$ cat config.mk
export PLATFORM = ihp-sg13g2
export DESIGN_NAME = pe_v3_vec_mac_flat
export DESIGN_NICKNAME = d
export VERILOG_FILES = /design/src/rtl/pe_v3_vec_mac_if.sv /design/src/rtl/pe_v3_vec_mac.sv /design/src/flat_wrapper.sv
export SDC_FILE = /design/constraint.sdc
export NUM_CORES = 2
export LEC_CHECK = 0
export ABC_AREA = 1
export BUFFER_PORTS_ARGS = -buffer_cell sg13g2_buf_2
export CORE_MARGIN = 24
export CORE_UTILIZATION = 40
export CTS_CLUSTER_DIAMETER = 200
export DETAILED_ROUTE_END_ITERATION = 6
export PLACE_DENSITY = 0.67
export SETUP_SLACK_MARGIN = 0.4
export SYNTH_ARGS = -nofsm -noshare
export SYNTH_HDL_FRONTEND = slang
export SYNTH_SLANG_ARGS = --single-unit
$ cat constraint.sdc
create_clock -name clk -period 5.8 [get_ports clk]
set_input_delay 0 -clock clk [delete_from_list [all_inputs] [get_ports clk]]
set_output_delay 0 -clock clk [all_outputs]
set_load 0.05 [all_outputs]
$ cat src/rtl/pe_v3_vec_mac_if.sv
// Bus bundle for the vector MAC processing element: systolic operands in,
// forwarded operands and per-lane results out.
interface pe_v3_vec_mac_if #(
  parameter int unsigned REG_WIDTH = 16,
  parameter int unsigned VECTOR    = 2,
  parameter int unsigned ACC_WIDTH = 32
);
  logic                                ce;
  logic [VECTOR-1:0][REG_WIDTH-1:0]    a_in;
  logic [REG_WIDTH-1:0]                b_in;
  logic [VECTOR-1:0][ACC_WIDTH-1:0]    c_in;
  logic                                valid_in;
  logic                                acc_mode;
  logic                                flush;
  logic [VECTOR-1:0][REG_WIDTH-1:0]    a_out;
  logic [REG_WIDTH-1:0]                b_out;
  logic [VECTOR-1:0][ACC_WIDTH-1:0]    c_out;
  logic                                valid_out;
  logic                                busy;

  modport master (
    output ce, a_in, b_in, c_in, valid_in, acc_mode, flush,
    input  a_out, b_out, c_out, valid_out, busy
  );

  modport slave (
    input  ce, a_in, b_in, c_in, valid_in, acc_mode, flush,
    output a_out, b_out, c_out, valid_out, busy
  );
endinterface

$ cat src/rtl/pe_v3_vec_mac.sv
// Vector multiply-accumulate PE: registered multiply stage, then a registered
// add stage that either passes a systolic sum through or accumulates locally.
module pe_v3_vec_mac #(
  parameter int unsigned REG_WIDTH = 16,
  parameter int unsigned VECTOR    = 2,
  parameter int unsigned ACC_WIDTH = 32
) (
  input logic             clk,
  input logic             rst,
  pe_v3_vec_mac_if.slave  bus
);

  localparam int unsigned PROD_WIDTH = 2 * REG_WIDTH;
  localparam logic [0:0]  ST_IDLE    = 1'b0;
  localparam logic [0:0]  ST_ACCUM   = 1'b1;

  typedef logic [VECTOR-1:0][ACC_WIDTH-1:0] acc_vec_t;
  typedef logic [VECTOR-1:0][REG_WIDTH-1:0] reg_vec_t;

  reg_vec_t             a_out_q;
  logic [REG_WIDTH-1:0] b_out_q;

  acc_vec_t prod_d, prod_q;
  acc_vec_t c_in_q;
  logic     s1_valid_q, s1_mode_q, s1_flush_q;

  acc_vec_t   c_out_d, c_out_q;
  acc_vec_t   acc_d, acc_q;
  logic       valid_out_d, valid_out_q;
  logic [0:0] state_d, state_q;

  // Full-width unsigned product per lane, zero-extended into the accumulator width
  always_comb begin
    prod_d = '0;
    for (int i = 0; i < VECTOR; i++) begin
      prod_d[i] = ACC_WIDTH'(PROD_WIDTH'(bus.a_in[i]) * PROD_WIDTH'(bus.b_in));
    end
  end

  // Stage 1: operand forwarding and multiplier output register
  always_ff @(posedge clk or posedge rst) begin
    if (rst) begin
      a_out_q    <= '0;
      b_out_q    <= '0;
      prod_q     <= '0;
      c_in_q     <= '0;
      s1_valid_q <= 1'b0;
      s1_mode_q  <= 1'b0;
      s1_flush_q <= 1'b0;
    end else if (bus.ce) begin
      a_out_q    <= bus.a_in;
      b_out_q    <= bus.b_in;
      prod_q     <= prod_d;
      c_in_q     <= bus.c_in;
      s1_valid_q <= bus.valid_in;
      s1_mode_q  <= bus.acc_mode;
      s1_flush_q <= bus.flush;
    end
  end

  // Stage 2 next-state: pass-through sum, accumulate, or flush-and-clear
  always_comb begin
    c_out_d     = c_out_q;
    acc_d       = acc_q;
    valid_out_d = 1'b0;
    state_d     = state_q;
    if (s1_valid_q) begin
      if (!s1_mode_q) begin
        for (int i = 0; i < VECTOR; i++) begin
          c_out_d[i] = c_in_q[i] + prod_q[i];
        end
        valid_out_d = 1'b1;
      end else if (s1_flush_q) begin
        for (int i = 0; i < VECTOR; i++) begin
          c_out_d[i] = acc_q[i] + prod_q[i];
        end
        acc_d       = '0;
        valid_out_d = 1'b1;
        state_d     = ST_IDLE;
      end else begin
        for (int i = 0; i < VECTOR; i++) begin
          acc_d[i] = acc_q[i] + prod_q[i];
        end
        state_d = ST_ACCUM;
      end
    end
  end

  // Stage 2 registers and FSM state
  always_ff @(posedge clk or posedge rst) begin
    if (rst) begin
      c_out_q     <= '0;
      acc_q       <= '0;
      valid_out_q <= 1'b0;
      state_q     <= ST_IDLE;
    end else if (bus.ce) begin
      c_out_q     <= c_out_d;
      acc_q       <= acc_d;
      valid_out_q <= valid_out_d;
      state_q     <= state_d;
    end
  end

  assign bus.a_out     = a_out_q;
  assign bus.b_out     = b_out_q;
  assign bus.c_out     = c_out_q;
  assign bus.valid_out = valid_out_q;
  assign bus.busy      = (state_q == ST_ACCUM);

endmodule

$ cat src/flat_wrapper.sv
// flat-port wrapper written by rule: the top's interface ports become plain ports
module pe_v3_vec_mac_flat 
#(
  parameter int unsigned REG_WIDTH = 16,
  parameter int unsigned VECTOR    = 2,
  parameter int unsigned ACC_WIDTH = 32
)
  (clk, rst, bus_ce, bus_a_in, bus_b_in, bus_c_in, bus_valid_in, bus_acc_mode, bus_flush, bus_a_out, bus_b_out, bus_c_out, bus_valid_out, bus_busy);
  pe_v3_vec_mac_if #(.REG_WIDTH(REG_WIDTH), .VECTOR(VECTOR), .ACC_WIDTH(ACC_WIDTH)) bus_i ();
  input logic clk;
  input logic rst;
  input wire logic [$bits(bus_i.ce)-1:0] bus_ce;
  input wire logic [$bits(bus_i.a_in)-1:0] bus_a_in;
  input wire logic [$bits(bus_i.b_in)-1:0] bus_b_in;
  input wire logic [$bits(bus_i.c_in)-1:0] bus_c_in;
  input wire logic [$bits(bus_i.valid_in)-1:0] bus_valid_in;
  input wire logic [$bits(bus_i.acc_mode)-1:0] bus_acc_mode;
  input wire logic [$bits(bus_i.flush)-1:0] bus_flush;
  output wire logic [$bits(bus_i.a_out)-1:0] bus_a_out;
  output wire logic [$bits(bus_i.b_out)-1:0] bus_b_out;
  output wire logic [$bits(bus_i.c_out)-1:0] bus_c_out;
  output wire logic [$bits(bus_i.valid_out)-1:0] bus_valid_out;
  output wire logic [$bits(bus_i.busy)-1:0] bus_busy;
  assign bus_i.ce = bus_ce;
  assign bus_i.a_in = bus_a_in;
  assign bus_i.b_in = bus_b_in;
  assign bus_i.c_in = bus_c_in;
  assign bus_i.valid_in = bus_valid_in;
  assign bus_i.acc_mode = bus_acc_mode;
  assign bus_i.flush = bus_flush;
  assign bus_a_out = bus_i.a_out;
  assign bus_b_out = bus_i.b_out;
  assign bus_c_out = bus_i.c_out;
  assign bus_valid_out = bus_i.valid_out;
  assign bus_busy = bus_i.busy;
  pe_v3_vec_mac #(.REG_WIDTH(REG_WIDTH), .VECTOR(VECTOR), .ACC_WIDTH(ACC_WIDTH)) u_core (.clk(clk), .rst(rst), .bus(bus_i));
endmodule
==> results.md <==
- Final hold slack: 111.9 ps
- Worst hold path stage count: 3
- Post-route minimum period: 4040 ps
- Crit Path Max Fanout: 8
- Final TNS setup: 0 ps
- Worst IR drop on VDD: 9028 µV
- Area growth, synth to finish: 6.496%
- Data arrival, critical path: 4210 ps
- Slew margin rel.: 86.02%
- Pins over their fanout limit: 0
- Chip height: 455.6 µm
- Non-Filler Instances: 6169
- Std cell rows: 107
- Netlist cell types: 36
- Initial Util: 40.32%
- Core Area: 0.1648 mm²
- Post-cts resize count: 0
- Fmax: 247.5 MHz
- Largest net degree at the start of global routing: 9
- Routed Antenna Nets: 0
- Synthesized area: 0.06645 mm²
- Via count: 34490
- Final setup margin: 1760 ps
- GP Congestion: 0.5172
- CTS buffer count: 49
- N_taps: 0
- Buffers plus inverters on the worst setup path: 4
- DRC: 0
- Proportion of layout cells with a drive suffix above 1: 7.684%
- Post-placement cell count: 6038
- First-pass GRT wire length: 216200 µm
- Crit path capture type: flop
- Setup WS pre-CTS: 1785 ps
- Dpl cell area: 0.06715 mm²
- Total power: 17.27 mW
- Synth Flop Type: dfrbpq_1
- Top delay family on crit path: XOR/XNOR gates
- H-tree depth: 3
- Die Wd: 455.6 µm
- Antenna diodes: 0
- IO Pins: 232
- DRT iter0 DRCs: 1502
- Post-Synthesis Cells: 5790
- Post-route clock period utilization: 69.66%
- Reg2Reg Setup Slack: 1970 ps
- Post-Route WL: 139000 µm
- Number of max-cap violations: 0
- Total Routing Usage GR: 8.491%
- Most common cell on crit path: nand2_2
- Util after Layout: 42.93%
- Reg-to-Reg Start: u_core.prod_q[1]
- Hold endpoint: u_core.bus.a_out[26]
- DR WL/cell: 22.54 µm
- Ys Warns: 1
- Via/cell ratio: 5.591
- Worst path max stage delay: 350 ps
- Pleak: 6180 nW
- Initial antenna violation count: 0
- Slew Viols, Final: 0
- Nets: 6287
- CTS Sinks: 309
- Unrepaired setup endpoints after global routing: false
- Setup-failing EPs final: 0
- Wire length on Metal4: 3154 µm
- Syn Area/Cell: 11.48 µm²
- Metal3 routed WL: 67340 µm
- Vias in the first global route: 34500
- FILL cells: 10600
- DP HPWL: 118800 µm
- Critical path class: in2reg
- Root buf cell: buf_16
- Slowest CP cell: dlygate4sd3_1
- Mapped Nets: 5908
- Clk buf depth: 3
- Status: complete, no violations
- Grt ovf: 0
- Worst Path Required: 5970 ps
- CTS tree: built
- Slew @ Worst Pin: 350.6 ps
- Wire length on Metal2: 68540 µm
- Critical Path Source: bus_b_in[6]
- Design area: 0.07077 mm²
- Pre-antenna DRT Iters: 5
- Hold Path Class: in2reg
- CP Launch Type: primary input
- Worst R2R Path Depth: 38
- Worst skew pair latency: 290 ps
- Worst Skew: 14.01 ps
- Worst-path clk slew: 30 ps
- Hold Startpoint: bus_a_in[26]
- #FFs+latches synth: 309
- Die ar.: 0.2076 mm²
- Post-synthesis sequential area ratio: 22.78%
- Hold Vio Cnt, Final: 0
- Port Buffers: 231
- Crit Reg-Reg Endpoint: u_core.bus.c_out[30]
- P per Cell Area: 244.0 mW/mm²
## kinds of logic after synthesis
kind of cell           after synthesis  share of synthesized area, %
multiplexers                        72                         1.966
buffers and inverters             1000                         11.24
flip-flops                         309                         22.78
AO/OA/AOI/OAI                      805                         11.66
AND/OR/NAND/NOR                   2708                         32.78
XOR/XNOR                           896                         19.57
## repair_timing
action | 4_1_cts | 5_1_grt
setup buffers | 0 | 0
hold buffers | 80 | 0
endpoints found under the hold margin | 82 | 0
## state kept, by name, indices dropped and copies added (netlist names), 16 cells and up
| signal | cells |
|---|---|
| u_core.bus.a_out | 32 |
| u_core.c_in_q | 64 |
| u_core.prod_q | 64 |
| u_core.bus.c_out | 64 |
| u_core.bus.b_out | 16 |
| u_core.acc_q | 64 |
## routing by layer
layer / vias up / share of wire [%] / global-route usage [%]
Metal4: 5 / 2.3 / 0.001995
Metal5: - / 0.0086 / 0
Metal1: 18820 / - / -
Metal2: 15120 / 49 / 18.95
Metal3: 550 / 48 / 15.29
## layout by cell type (no fill, tap or decap), types with 2 or more instances in the layout
cell           netlist  routed
buf_1              145     281
nor2b_1            157     157
nor2b_2              2       2
nor2_2               5       5
nand4_1              6       6
or2_1               10      10
nor2_1             457     457
and3_1               2       2
buf_16              20      51
nand2b_2            17      17
nand2_2            142     142
dfrbpq_1           309     309
mux2_1              72      72
nand3_1            223     223
and2_1              84      84
nand2b_1           186     186
nand3b_1            30      30
buf_2               42     231
a22oi_1             57      57
a21oi_2             14      14
inv_1              728     727
xor2_1             437     437
a21oi_1            434     434
nor3_1              31      31
dlygate4sd3_1        0      80
inv_4                2       2
a21o_1              72      72
nand2_1           1354    1354
o21ai_1            227     227
xnor2_1            459     459
inv_2                6       7
## where the power goes
part | switching [mW] | internal, mW
combinational | 6.41 | 4.66
sequential | 0.339 | 3.89
clock | 0.685 | 1.28
total | 7.43 | 9.83
## synth_stat cells, types with 2 or more instances
| library cell | n | share of area (%) |
|---|---|---|
| a21o_1 | 72 | 1.4 |
| o21ai_1 | 227 | 3.1 |
| nor2b_1 | 157 | 2.1 |
| nand2_1 | 1354 | 15 |
| nor2_1 | 457 | 5.0 |
| buf_8 | 30 | 1.1 |
| inv_1 | 728 | 6.0 |
| nand2b_1 | 186 | 2.5 |
| nand3b_1 | 30 | 0.57 |
| buf_4 | 26 | 0.57 |
| a21oi_1 | 434 | 5.9 |
| xnor2_1 | 459 | 10 |
| nand3_1 | 223 | 3.0 |
| xor2_1 | 437 | 9.5 |
| and3_1 | 2 | 0.038 |
| and2_1 | 84 | 1.1 |
| or2_1 | 10 | 0.14 |
| nor3_1 | 31 | 0.42 |
| nor2_2 | 5 | 0.082 |
| mux2_1 | 72 | 2.0 |
| nand2_2 | 142 | 2.3 |
| buf_2 | 42 | 0.57 |
| inv_4 | 2 | 0.033 |
| nand4_1 | 6 | 0.098 |
| buf_1 | 145 | 1.6 |
| nand2b_2 | 17 | 0.37 |
| dfrbpq_1 | 309 | 23 |
| buf_16 | 20 | 1.4 |
| a22oi_1 | 57 | 0.93 |
| inv_2 | 6 | 0.066 |
| nor2b_2 | 2 | 0.038 |
| a21oi_2 | 14 | 0.31 |
## layout make-up
cell class / instances / area [µm²] / share of cell area [%]
multi-input combinational: 4481 / 43850 / 61.96
sequential: 309 / 15140 / 21.39
timing repair buffer: 592 / 5441 / 7.689
inverter: 736 / 4030 / 5.694
clock buffer: 51 / 2313 / 3.269
## worst reg2reg max path: cells and delay by family (launching register included)
kind	cells	stage delay, ps
XOR/XNOR	2	260
AO/OA/AOI/OAI	7	860
AND/OR/NAND/NOR	28	2330
flip-flops	1	210
buffers and inverters	1	60
## how the worst max path moves through the flow
| stage | endpoint | slack [ps] | cells after the start |
|---|---|---|---|
| after CTS | u_core.prod_q[61] | 1840 | 39 |
| after detailed placement | u_core.prod_q[61] | 1790 | 38 |
| after global routing | u_core.prod_q[61] | 1390 | 39 |
| after floorplan | u_core.prod_q[30] | 2600 | 40 |
| after global placement | u_core.prod_q[61] | 1830 | 39 |
| final | u_core.prod_q[61] | 1760 | 39 |
No activity file was read; power rests on OpenSTA's default activity.
